===== config.mk =====
export PLATFORM = ihp-sg13g2
export DESIGN_NAME = mas16_ctrl
export DESIGN_NICKNAME = d
export VERILOG_FILES = /design/src/rtl/mas16_pkg.sv /design/src/rtl/mas16_decode.sv /design/src/rtl/mas16_ctrl.sv
export SDC_FILE = /design/constraint.sdc
export NUM_CORES = 1
export LEC_CHECK = 0
export ABC_AREA = 0
export BUFFER_PORTS_ARGS = -buffer_cell sg13g2_buf_2
export CORE_ASPECT_RATIO = 0.7
export CORE_UTILIZATION = 51
export CTS_BUF_LIST = sg13g2_buf_16
export DETAILED_ROUTE_END_ITERATION = 12
export PLACE_DENSITY = 0.82
export SETUP_SLACK_MARGIN = 0.02
export SLEW_MARGIN = 20
export SYNTH_ARGS = -nofsm -noshare
export SYNTH_HDL_FRONTEND = slang
export SYNTH_SLANG_ARGS = --single-unit
export TNS_END_PERCENT = 30

===== constraint.sdc =====
create_clock -name clk -period 1.7 [get_ports clk]
set_clock_uncertainty 0.2 [all_clocks]
set_input_delay 0 -clock clk [delete_from_list [all_inputs] [get_ports clk]]
set_output_delay 0 -clock clk [all_outputs]
set_load 0.01 [all_outputs]

===== src/rtl/mas16_pkg.sv =====
// mas16_pkg: shared definitions for the MAS16 sequencer.
//   - opcode encodings (instruction bits [15:12])
//   - instruction field positions
//   - FSM state and opB-source enums
package mas16_pkg;

   // Arithmetic
   localparam logic [3:0] OP_ADD  = 4'h0;
   localparam logic [3:0] OP_ADDI = 4'h1;
   localparam logic [3:0] OP_MUL  = 4'h2;
   localparam logic [3:0] OP_SRA  = 4'h3;
   // Logic
   localparam logic [3:0] OP_AND  = 4'h4;
   localparam logic [3:0] OP_OR   = 4'h5;
   localparam logic [3:0] OP_NOT  = 4'h6;
   localparam logic [3:0] OP_XOR  = 4'h7;
   // Memory
   localparam logic [3:0] OP_LD   = 4'h8;
   localparam logic [3:0] OP_ST   = 4'h9;
   localparam logic [3:0] OP_SET  = 4'hA;
   localparam logic [3:0] OP_HALT = 4'hB;
   // Conditional
   localparam logic [3:0] OP_SLT  = 4'hC;
   localparam logic [3:0] OP_SLTI = 4'hD;
   localparam logic [3:0] OP_BEQZ = 4'hE;
   localparam logic [3:0] OP_JMP  = 4'hF;

   // Instruction fields
   localparam int unsigned IR_OP_MSB = 15;
   localparam int unsigned IR_OP_LSB = 12;
   localparam int unsigned IR_RD_MSB = 11;
   localparam int unsigned IR_RD_LSB = 8;
   localparam int unsigned IR_RA_MSB = 7;
   localparam int unsigned IR_RA_LSB = 4;
   localparam int unsigned IR_RB_MSB = 3;
   localparam int unsigned IR_RB_LSB = 0;

   typedef enum logic [2:0] {
      S_FETCH  = 3'd0,
      S_DECODE = 3'd1,
      S_EXEC   = 3'd2,
      S_MEM    = 3'd3,
      S_WB     = 3'd4,
      S_HALT   = 3'd5
   } state_e;

   typedef enum logic [1:0] {
      SRC_RB = 2'd0,  // register RB data
      SRC_C4 = 2'd1,  // zero-extended ir[3:0]
      SRC_C8 = 2'd2   // zero-extended ir[7:0]
   } opb_src_e;

endpackage


===== src/rtl/mas16_decode.sv =====
// mas16_decode: combinational opcode decoder.
//   opcode_i   - instruction bits [15:12]
//   opb_src_o  - operand-B source select
//   wb_en_o    - result is written back to RD from the ALU
//   is_ld_o / is_st_o / is_br_o / is_jmp_o / is_halt_o - instruction class flags
module mas16_decode
   import mas16_pkg::*;
(
   input  logic [3:0] opcode_i,
   output opb_src_e   opb_src_o,
   output logic       wb_en_o,
   output logic       is_ld_o,
   output logic       is_st_o,
   output logic       is_br_o,
   output logic       is_jmp_o,
   output logic       is_halt_o
);

   always_comb begin
      opb_src_o = SRC_RB;
      wb_en_o   = 1'b0;
      is_ld_o   = 1'b0;
      is_st_o   = 1'b0;
      is_br_o   = 1'b0;
      is_jmp_o  = 1'b0;
      is_halt_o = 1'b0;
      unique case (opcode_i)
         OP_ADD, OP_MUL, OP_SRA, OP_AND, OP_OR, OP_NOT, OP_XOR, OP_SLT: begin
            wb_en_o = 1'b1;
         end
         OP_ADDI, OP_SLTI: begin
            opb_src_o = SRC_C4;
            wb_en_o   = 1'b1;
         end
         OP_SET: begin
            opb_src_o = SRC_C8;
            wb_en_o   = 1'b1;
         end
         OP_LD: begin
            opb_src_o = SRC_C4;
            is_ld_o   = 1'b1;
         end
         OP_ST: begin
            opb_src_o = SRC_C4;
            is_st_o   = 1'b1;
         end
         OP_BEQZ: begin
            opb_src_o = SRC_C4;
            is_br_o   = 1'b1;
         end
         OP_JMP: begin
            opb_src_o = SRC_C4;
            is_jmp_o  = 1'b1;
         end
         OP_HALT: begin
            is_halt_o = 1'b1;
         end
      endcase
   end

endmodule


===== src/rtl/mas16_ctrl.sv =====
// mas16_ctrl: multi-cycle fetch/decode/execute sequencer for the MAS16 datapath.
//   clk, rst_n             - clock, asynchronous active-low reset
//   mem_*                  - req/ack memory port (fetch, LD, ST)
//   rf_raddr_* / rf_rdata_* - register file read ports (RA, RB, RD fields)
//   rf_we/rf_waddr/rf_wdata - register file write port
//   alu_*                  - external combinational ALU operands, selects, result, zero flag
//   halted                 - HALT executed; only reset leaves this state
module mas16_ctrl
   import mas16_pkg::*;
#(
   parameter logic [15:0] RESET_PC = 16'h0000
) (
   input  logic        clk,
   input  logic        rst_n,
   output logic        mem_req,
   output logic        mem_we,
   output logic [15:0] mem_addr,
   output logic [15:0] mem_wdata,
   input  logic        mem_ack,
   input  logic [15:0] mem_rdata,
   output logic [3:0]  rf_raddr_a,
   output logic [3:0]  rf_raddr_b,
   output logic [3:0]  rf_raddr_d,
   input  logic [15:0] rf_rdata_a,
   input  logic [15:0] rf_rdata_b,
   input  logic [15:0] rf_rdata_d,
   output logic        rf_we,
   output logic [3:0]  rf_waddr,
   output logic [15:0] rf_wdata,
   output logic [15:0] alu_opA,
   output logic [15:0] alu_opB,
   output logic [15:0] alu_opD,
   output logic [1:0]  alu_selType,
   output logic [1:0]  alu_selOp,
   input  logic [15:0] alu_res,
   input  logic        alu_cbz,
   output logic        halted
);

   state_e      state_q, state_d;
   logic [15:0] pc_q, pc_d;
   logic [15:0] ir_q, ir_d;
   logic [15:0] opa_q, opa_d;
   logic [15:0] opb_q, opb_d;
   logic [15:0] opd_q, opd_d;
   logic [15:0] res_q, res_d;

   opb_src_e    opb_src;
   logic        wb_en, is_ld, is_st, is_br, is_jmp, is_halt;
   logic [15:0] opb_sel;
   logic        req_c, we_c;
   logic [15:0] addr_c;

   mas16_decode u_decode (
      .opcode_i  (ir_q[IR_OP_MSB:IR_OP_LSB]),
      .opb_src_o (opb_src),
      .wb_en_o   (wb_en),
      .is_ld_o   (is_ld),
      .is_st_o   (is_st),
      .is_br_o   (is_br),
      .is_jmp_o  (is_jmp),
      .is_halt_o (is_halt)
   );

   always_comb begin
      unique case (opb_src)
         SRC_C4:  opb_sel = {12'h000, ir_q[IR_RB_MSB:IR_RB_LSB]};
         SRC_C8:  opb_sel = {8'h00, ir_q[IR_RA_MSB:IR_RB_LSB]};
         default: opb_sel = rf_rdata_b;
      endcase
   end

   always_comb begin
      state_d = state_q;
      pc_d    = pc_q;
      ir_d    = ir_q;
      opa_d   = opa_q;
      opb_d   = opb_q;
      opd_d   = opd_q;
      res_d   = res_q;
      req_c   = 1'b0;
      we_c    = 1'b0;
      addr_c  = 16'h0000;
      unique case (state_q)
         S_FETCH: begin
            req_c  = 1'b1;
            addr_c = pc_q;
            if (mem_ack) begin
               ir_d    = mem_rdata;
               pc_d    = pc_q + 16'd1;
               state_d = S_DECODE;
            end
         end
         S_DECODE: begin
            opa_d   = rf_rdata_a;
            opb_d   = opb_sel;
            opd_d   = rf_rdata_d;
            state_d = is_halt ? S_HALT : S_EXEC;
         end
         S_EXEC: begin
            res_d = alu_res;
            if (is_jmp || (is_br && alu_cbz)) pc_d = alu_res;
            if (is_ld || is_st)               state_d = S_MEM;
            else if (wb_en)                   state_d = S_WB;
            else                              state_d = S_FETCH;
         end
         S_MEM: begin
            req_c  = 1'b1;
            we_c   = is_st;
            addr_c = res_q;
            if (mem_ack) begin
               if (is_ld) begin
                  // res_q has served as the address; reuse it to carry load data to WB
                  res_d   = mem_rdata;
                  state_d = S_WB;
               end else begin
                  state_d = S_FETCH;
               end
            end
         end
         S_WB:    state_d = S_FETCH;
         S_HALT:  state_d = S_HALT;
         default: state_d = S_FETCH;
      endcase
   end

   always_ff @(posedge clk or negedge rst_n) begin
      if (!rst_n) begin
         state_q <= S_FETCH;
         pc_q    <= RESET_PC;
         ir_q    <= '0;
         opa_q   <= '0;
         opb_q   <= '0;
         opd_q   <= '0;
         res_q   <= '0;
      end else begin
         state_q <= state_d;
         pc_q    <= pc_d;
         ir_q    <= ir_d;
         opa_q   <= opa_d;
         opb_q   <= opb_d;
         opd_q   <= opd_d;
         res_q   <= res_d;
      end
   end

   // Gating with rst_n drops an in-flight request the moment reset asserts and keeps
   // the port quiet while the state register sits in S_FETCH during reset.
   assign mem_req   = req_c & rst_n;
   assign mem_we    = we_c & rst_n;
   assign mem_addr  = mem_req ? addr_c : 16'h0000;
   assign mem_wdata = mem_we ? opd_q : 16'h0000;

   assign rf_raddr_a = ir_q[IR_RA_MSB:IR_RA_LSB];
   assign rf_raddr_b = ir_q[IR_RB_MSB:IR_RB_LSB];
   assign rf_raddr_d = ir_q[IR_RD_MSB:IR_RD_LSB];
   assign rf_we      = (state_q == S_WB);
   assign rf_waddr   = rf_we ? ir_q[IR_RD_MSB:IR_RD_LSB] : 4'h0;
   assign rf_wdata   = rf_we ? res_q : 16'h0000;

   assign alu_opA     = opa_q;
   assign alu_opB     = opb_q;
   assign alu_opD     = opd_q;
   assign alu_selType = ir_q[15:14];
   assign alu_selOp   = ir_q[13:12];

   assign halted = (state_q == S_HALT);

endmodule


==> flow_summary.ini, run 1 <==
[sta]
final_hold_viol_count = 0
timing.final.crit_share = 0.960
slew_headroom = 0.863
fin_setup_tns_ns = 0
fin_ws_ns = 0.0685
finalSetupViolCount = 0
worstMarginPinSlew_ns = 0.344
grt_setup_unrepaired = true
fmax_mhz = 613
maxSlewViolCount = 0
period_minus_slack_ns = 1.63
fanout_violations = 1

[final_layout]
finalInstanceArea_um2 = 13600
antennaDiodeCount = 0
final_util = 0.764
multiInputGateArea_um2 = 4090
fillers = 686
regArea_um2 = 4850
drive_gt1_frac = 0.280
nNetsFinal = 933
area_delta_synth_final_pct = 43.6

[clock_network]
cts_tree = built
insertion_delay_ns = 0.21
clk_path_buf_depth = 2
clkSinkCount = 99
cts-root-buf = buf_16
clk_pin_slew_worst_paths_ns = 0.03
htreeDepth = 4
numCtsBuffers = 17

[global_routing]
top_usage_layer = Metal2
grt_pass1_vias = 5325
grt_start_max_net_pins = 17
antenna_found_initial = 0
grt_pass1_wl_mm = 39.2
grt_use_total = 0.117
gr-usage-metal3 = 0.170
metal4_usage = 0.00478
overflow = 0
grt.metal2_usage = 0.314

[synthesis]
ys_ff_latch = 99
yosysUniqueCellTypes = 31
synth_area_per_cell_um2 = 18.3
seq_area_frac_synth = 0.513
syn_area_um2 = 9450
yosys_warnings = 1
syn_nets = 600
synth_ff_type = dfrbpq_1
syn_inst = 516

[placement]
dp_hpwl_mm = 19.3
placed_cell_area_um2 = 11400
dp_slack_ns = 0.183
gp_congestion = 0.537
portBuffers = 203

[detailed_routing]
metal3_wirelength_mm = 10.9
wl_per_cell_um = 30.6
dr.pass1.iters = 5
wl_metal2_mm = 14.2
vias = 5292
metal4_length_mm = 1.23
avgViaCountPerCell = 6.15
ant_nets = 0
wl_mm = 26.3
drc = 0
drtIter0Drc = 424

[critical_path]
crit_path_top_delay_cell = buf_1
cpPeakStageDelay_ns = 0.22
cp-end-kind = output pin
regToRegEndpoint = pc_q[10]
crit_arrival_ns = 1.43
path_class = flip-flop to output pin
timing.critical_path.mode_cell = buf_1
startpoint_type = flip-flop
critPathRequiredTime_ns = 1.50
critPathMaxFanout = 8
cp_cell_sequence = buf_1, buf_1, nor3_1, buf_1, buf_1, and2_1, buf_2
r2r_start = pc_q[2]
reg2reg_depth = 6
r2r_slack_ns = 0.09

[hold_path]
hold_end = pc_q[15]
min_path_cells = 6
hp-start = alu_cbz
min_path_type = primary input to flip-flop

[die]
tap_cells = 0
core_area_um2 = 17800
die_area_um2 = 29400
start_util = 0.532
rows = 29
die_x_um = 198
die_y_um = 149
io_pins = 204

[run]
drv_cap = 0

[power_and_ir_drop]
vdd_drop_max_uv = 4170
power_density_nw_per_um2 = 410
p_leak_nw = 399

[run_status]
violations = fanout limit
status = complete, but fails checks
state kept, by name, indices dropped and copies added, names as in the netlist:
signal / cells
alu_opA: 16
pc_q: 16
res_q: 16
alu_opD: 16
state_q: 3
alu_opB: 16
ir_q: 16
metrics by stage:
step	hold WS (ns)	cells	power, mW
after floorplan	-0.104	516	3.16
after global routing	0.0746	860	5.68
after CTS	0.0270	860	5.58
after detailed placement	-0.0287	748	3.29
final	0.0788	860	5.57
after global placement	-0.0266	748	3.28
where the power goes:
part | total, mW | switching (mW) | internal, mW
registers | 3.10 | 0.0160 | 3.08
clock network | 2.18 | 0.718 | 1.47
logic | 0.287 | 0.0988 | 0.188
synthesized netlist by cell type (3+ instances only):
| master | count | share of area |
|---|---|---|
| buf_1 | 13 | 0.010 |
| and2_1 | 41 | 0.039 |
| and3_1 | 3 | 0.0040 |
| nor4_1 | 3 | 0.0035 |
| or2_1 | 5 | 0.0048 |
| a22oi_1 | 26 | 0.030 |
| buf_8 | 5 | 0.012 |
| a21oi_1 | 21 | 0.020 |
| nand4_1 | 6 | 0.0069 |
| mux2_1 | 79 | 0.15 |
| dfrbpq_1 | 99 | 0.51 |
| nor2b_1 | 22 | 0.021 |
| nor4_2 | 3 | 0.0069 |
| nand2_1 | 39 | 0.030 |
| nand2b_1 | 16 | 0.015 |
| buf_2 | 19 | 0.018 |
| nand3_1 | 12 | 0.012 |
| inv_1 | 10 | 0.0058 |
| o21ai_1 | 47 | 0.045 |
| nor2_1 | 18 | 0.014 |
| nor3_1 | 16 | 0.015 |
critical path, delay by kind of cell, from the launching register on:
kind          cells  cell delay [ns]
buf+inv           5             0.70
flops             1             0.21
simple gates      2             0.30
routing by layer:
metal	vias to the layer above	share of wire
Metal5	-	0
Metal4	0	0.047
Metal3	225	0.41
Metal2	2509	0.54
Metal1	2558	-
layout make-up:
cell class              count  area share
flip-flops and latches     99       0.357
multi-input cells         366       0.301
repair buffers            354       0.275
clock buffers              17      0.0568
clock inverters            13     0.00521
inverters                  11     0.00454
layout by cell type, fill, tap and decap left out, types with 22 or more instances in the layout:
| cell | Yosys | final |
|---|---|---|
| a22oi_1 | 26 | 26 |
| and2_1 | 41 | 40 |
| buf_1 | 13 | 56 |
| buf_2 | 19 | 213 |
| dfrbpq_1 | 99 | 99 |
| dlygate4sd3_1 | 0 | 82 |
| inv_1 | 10 | 23 |
| mux2_1 | 79 | 79 |
| nand2_1 | 39 | 39 |
| nor2b_1 | 22 | 22 |
| o21ai_1 | 47 | 47 |
cell families (layout without fill, tap and decap cells):
family	after synthesis	in the layout	share of synthesized area
simple gates	189	189	0.179
flops	99	99	0.513
compound gates	96	96	0.0978
mux	79	79	0.152
buf+inv	51	395	0.0551
xor+xnor	2	2	0.00307
how the worst max path moves through the flow:
stage               startpoint            to  slack [ns]  depth (start not counted)
floorplan             ir_q[13]       pc_q[4]        0.30                          8
global placement    state_q[0]      pc_q[13]        0.18                          7
detailed placement  state_q[1]  mem_addr[11]        0.18                          7
CTS                 state_q[1]  mem_addr[14]        0.07                          7
global route        state_q[0]   rf_waddr[2]       -0.02                          7
finish              state_q[0]   rf_wdata[9]        0.07                          7
what timing repair did:
action / in CTS / in global routing
hold buffers: 82 / 0
pin swaps: 0 / 2
endpoints found under the hold margin: 100 / 0
gates resized for setup: 2 / 6
setup buffers: 0 / 0
gates cloned: 0 / 0
endpoints found under the setup margin: 6 / 24
Note: power is estimated with default switching activity, not from simulation.
==> run 2: changes to the inputs <==
PLACE_DENSITY = default   (was 0.82)
PLACE_DENSITY_LB_ADDON = 0.3   (was default)
==> run 2 against run 1 <==
The run still ends with fanout limit unresolved. Combinational power hardly changed. Clock-buffer cell count unchanged. Clock power barely moved. Core utilization increased by 0.19 points. First-iteration DRC count up 0.71%. Flip-flop and latch count did not move. Largest cell class unchanged. Largest power group unchanged.
==> flow_summary.ini, run 2 (synthesis results as in run 1) <==
[run_status]
violations = fanout limit
status = complete, but fails checks

[clock_network]
clk_path_buf_depth = 2
clkSinkCount = 99
insertion_delay_ns = 0.22
cts_tree = built
htreeDepth = 4
numCtsBuffers = 17
clk_pin_slew_worst_paths_ns = 0.03
cts-root-buf = buf_16

[sta]
maxSlewViolCount = 0
worstMarginPinSlew_ns = 0.324
finalSetupViolCount = 0
final_hold_viol_count = 0
fanout_violations = 1
fmax_mhz = 639
timing.final.crit_share = 0.920
period_minus_slack_ns = 1.56
slew_headroom = 0.871
grt_setup_unrepaired = true
fin_hold_ws_ns = 0.0593

[placement]
portBuffers = 203
dp_hpwl_mm = 19.3
gp_congestion = 0.569

[final_layout]
final_util = 0.766
drive_gt1_frac = 0.289
area_delta_synth_final_pct = 44.0
final_common_cell = buf_2
antennaDiodeCount = 0
nNetsFinal = 934
fillers = 719
final_cell_mix = buf_2 (216), dfrbpq_1 (97), dlygate4sd3_1 (83)

[global_routing]
overflow = 0
antenna_found_initial = 0
grt_pass1_vias = 5372
grt_use_total = 0.113
grt_start_max_net_pins = 17
grt_pass1_wl_mm = 38.1

[hold_path]
hp-start = alu_cbz
min_path_cells = 6
min_path_type = primary input to flip-flop
hold_end = pc_q[15]

[power_and_ir_drop]
seqPwrFrac = 0.558
p_int_mw = 4.74
p_comb_frac = 0.052
vdd_drop_max_uv = 5990
p_sw_frac = 0.147
power_density_nw_per_um2 = 408
power.share.clock = 0.390
p_leak_nw = 387
power_switching_mw = 0.817

[die]
die_area_um2 = 29400
die_x_um = 198
rows = 29
io_pins = 204
start_util = 0.532
core_area_um2 = 17800
die_y_um = 149
tap_cells = 0

[critical_path]
critPathMaxFanout = 8
r2r_slack_ns = 0.14
path_class = flip-flop to flip-flop
crit_arrival_ns = 1.45
regToRegEndpoint = ir_q[11]
startpoint_type = flip-flop
r2r_start = state_q[2]
critPathRequiredTime_ns = 1.59
cp-end-kind = flip-flop
reg2reg_depth = 5

[detailed_routing]
dr.pass1.iters = 5
drtIter0Drc = 427
avgViaCountPerCell = 5.96
metal3_wirelength_mm = 11.1
drc = 0
wl_metal2_mm = 13.3
metal4_length_mm = 1.02
ant_nets = 0
vias = 5129
wl_per_cell_um = 29.6
wl_mm = 25.5

[run]
drv_cap = 0
run 2: metrics by stage:
step	instance area, um2	worst slack [ns]	setup TNS, ns	cells	total power [mW]
floorplan	9450	0.301	0	516	3.16
global placement	11300	0.215	0	744	3.28
detailed placement	11300	0.138	0	744	3.29
CTS	13500	0.00242	0	857	5.57
global route	13600	-0.00235	-0.00235	861	5.68
finish	13600	0.136	0	861	5.55
run 2: how the worst max path moves through the flow:
stage	cells after the start	to	slack [ns]	from
after floorplan	8	pc_q[4]	0.30	ir_q[13]
after global placement	6	res_q[4]	0.21	ir_q[15]
after detailed placement	5	pc_q[15]	0.14	pc_q[0]
after CTS	7	mem_addr[13]	0.002	state_q[2]
after global routing	5	pc_q[15]	-0.002	pc_q[0]
final	5	ir_q[11]	0.14	state_q[2]
run 2: routing by layer:
metal | global-route usage | vias to the layer above | part of all wire
Metal1 | - | 2556 | -
Metal2 | 0.288 | 2382 | 0.52
Metal4 | 0.00216 | 6 | 0.040
Metal3 | 0.177 | 185 | 0.43
Metal5 | 0 | - | 0.0011
run 2: area by class of cell:
type | instances | area [um2] | area share
flip-flops and latches | 99 | 4850 | 0.356
multi-input cells | 366 | 4100 | 0.301
repair buffers | 355 | 3750 | 0.276
clock buffers | 17 | 771 | 0.0566
clock inverters | 13 | 70.8 | 0.00520
inverters | 11 | 65.3 | 0.00480
run 2: critical path: stages (launching register included):
cell	delay, ns
dfrbpq_1	0.23
nor3_1	0.14
buf_2	0.17
nand2_1	0.15
mux2_1	0.16
dlygate4sd3_1	0.38
run 2: power by group through the flow:
stage	sequential, mW	clock (mW)	combinational (mW)
floorplan	3.12	0	0.0456
global placement	3.12	0	0.161
detailed placement	3.12	0	0.165
CTS	3.10	2.19	0.283
global route	3.10	2.27	0.306
finish	3.10	2.17	0.287
run 2: repair_timing:
| action | CTS | global route |
|---|---|---|
| endpoints found under the hold margin | 100 | 0 |
| setup endpoints to repair | 11 | 34 |
| hold buffers | 83 | 0 |
| resized for setup | 1 | 15 |
| gates cloned | 0 | 0 |
| pin swaps | 0 | 1 |
| setup buffers | 0 | 3 |
==> run 3: changes to the inputs <==
CORE_UTILIZATION = 46   (was 51)
clock period = 1.4 ns   (was 1.7 ns; I/O delays follow)
==> run 3 against run 2 <==
The flow still finishes with violations (fanout limit). Setup slack got worse by 0.13 ns. Power grew 22%. First-iteration DRC count fell by 42%. Critical path type unchanged. Largest cell class unchanged. Clock-buffer cell count did not move. Final cell count rose by 6.0%. Sequential share of layout area shrank 1.9 points. Critical path depth grew 3. Design area grew 5.9%. Wire length rose by 3.6%. Core utilization down 4.5 points.
==> flow_summary.ini, run 3 (synthesis results as in run 1) <==
[critical_path]
path_class = flip-flop to flip-flop
crit_arrival_ns = 1.28
path_delay_family = simple AND/OR/NAND/NOR gates
timing.critical_path.mode_cell = buf_1
critPathBufInv = 3
startpoint_type = flip-flop
critPathRequiredTime_ns = 1.29
critPathMaxFanout = 3
cpPeakStageDelay_ns = 0.19
crit_path_top_delay_cell = dfrbpq_2
cp_cell_sequence = buf_1, nand2_2, nor4_2, or2_2, buf_1, buf_1, a21oi_1, a21oi_1
cp-end-kind = flip-flop

[sta]
fanout_violations = 1
grt_setup_unrepaired = true
final_hold_viol_count = 0
period_minus_slack_ns = 1.39
maxSlewViolCount = 0
worstMarginPinSlew_ns = 0.227
fin_hold_ws_ns = 0.0256
fin_ws_ns = 0.00979
fin_setup_tns_ns = 0
timing.final.crit_share = 0.993
slew_headroom = 0.909
fmax_mhz = 719
finalSetupViolCount = 0

[detailed_routing]
drtIter0Drc = 247
wl_mm = 26.4
metal3_wirelength_mm = 11.5
wl_per_cell_um = 28.9
wl_metal2_mm = 14.0
metal4_length_um = 852
drc = 0
vias = 5331
avgViaCountPerCell = 5.84
dr.pass1.iters = 4
highest_layer = Metal4
ant_nets = 0

[power_and_ir_drop]
p_sw_frac = 0.149
p_comb_frac = 0.052
p_leak_nw = 495
power_switching_mw = 1.01
total_power_mw = 6.76
vdd_drop_max_uv = 13000
p_int_mw = 5.76
power.share.clock = 0.391
power_density_nw_per_um2 = 469
seqPwrFrac = 0.556

[global_routing]
overflow = 0
grt_start_max_net_pins = 17
grt_pass1_wl_mm = 39.2
grt_use_total = 0.108
grt_pass1_vias = 5554
antenna_found_initial = 0

[clock_network]
htreeDepth = 4
clk_pin_slew_worst_paths_ns = 0.03
insertion_delay_ns = 0.22
cts-root-buf = buf_16
clk_path_buf_depth = 2
clkSinkCount = 99
cts_tree = built
numCtsBuffers = 17

[final_layout]
area_delta_synth_final_pct = 52.5
final_common_cell = buf_2
final_cell_mix = buf_2 (225), dfrbpq_1 (93), dlygate4sd3_1 (83)
drive_gt1_frac = 0.319
antennaDiodeCount = 0
final_util = 0.720
nNetsFinal = 986

[die]
die_area_um2 = 32000
die_y_um = 155
start_util = 0.472
rows = 31
core_area_um2 = 20000
tap_cells = 0
die_x_um = 206
io_pins = 204

[run]
drv_cap = 0

[placement]
portBuffers = 203
dp_hpwl_mm = 19.7
dp_slack_ns = -0.00443
gp_congestion = 0.519

[run_status]
violations = fanout limit
status = complete, but fails checks

[hold_path]
min_path_type = primary input to asynchronous set/reset pin
-- run 3: cell count changes in the layout (fill, tap and decap cells not counted), sizes merged --
cell  delta
buf     +52
-- run 3: repair_timing --
action / 4_1_cts / 5_1_grt
pin swaps: 4 / 11
setup buffers: 10 / 13
hold buffers: 83 / 0
resized for setup: 23 / 28
endpoints found under the hold margin: 101 / 0
endpoints found under the setup margin: 51 / 82
-- run 3: area by class of cell --
class | instances | area (um2)
multi-input combinational | 366 | 4140
inverter | 11 | 61.7
fill | 862 | 5600
sequential | 99 | 4860
timing repair buffer | 407 | 4520
clock inverter | 13 | 70.8
clock buffer | 17 | 771
-- run 3: worst reg2reg max path, stage by stage, from the launching register on --
cell	delay [ns]
dfrbpq_2	0.19
buf_1	0.12
nand2_2	0.08
nor4_2	0.17
or2_2	0.15
buf_1	0.08
buf_1	0.11
a21oi_1	0.09
a21oi_1	0.07
-- run 3: stage by stage --
stage / instances / area (um2)
3_3_place_gp: 778 / 11800
2_1_floorplan: 516 / 9460
5_1_grt: 913 / 14400
4_1_cts: 901 / 14200
3_5_place_dp: 778 / 11800
6_report: 913 / 14400
-- run 3: final timing paths --
check	slack (ns)	cells after the start	endpoint	from
max	0.01	8	pc_q[6]	ir_q[15]
min	0.03	2	res_q[1]	rst_n
max reg2reg	0.01	8	pc_q[6]	ir_q[15]
min reg2reg	0.09	2	alu_opB[6]	alu_opB[6]
max in group asynchronous	0.17	5	alu_opB[9]	rst_n
min in group clk	0.05	6	pc_q[15]	alu_cbz
-- run 3: metal layers --
metal	vias to the layer above	global-route usage
Metal5	-	0
Metal3	157	0.171
Metal1	2656	-
Metal2	2518	0.270
Metal4	0	0.00392
-- run 3: power groups by stage --
stage	Clock (mW)	Combinational [mW]	Sequential [mW]
after floorplan	0	0.0553	3.79
after global placement	0	0.201	3.79
after detailed placement	0	0.208	3.79
after CTS	2.68	0.354	3.76
after global routing	2.79	0.380	3.76
final	2.65	0.355	3.76
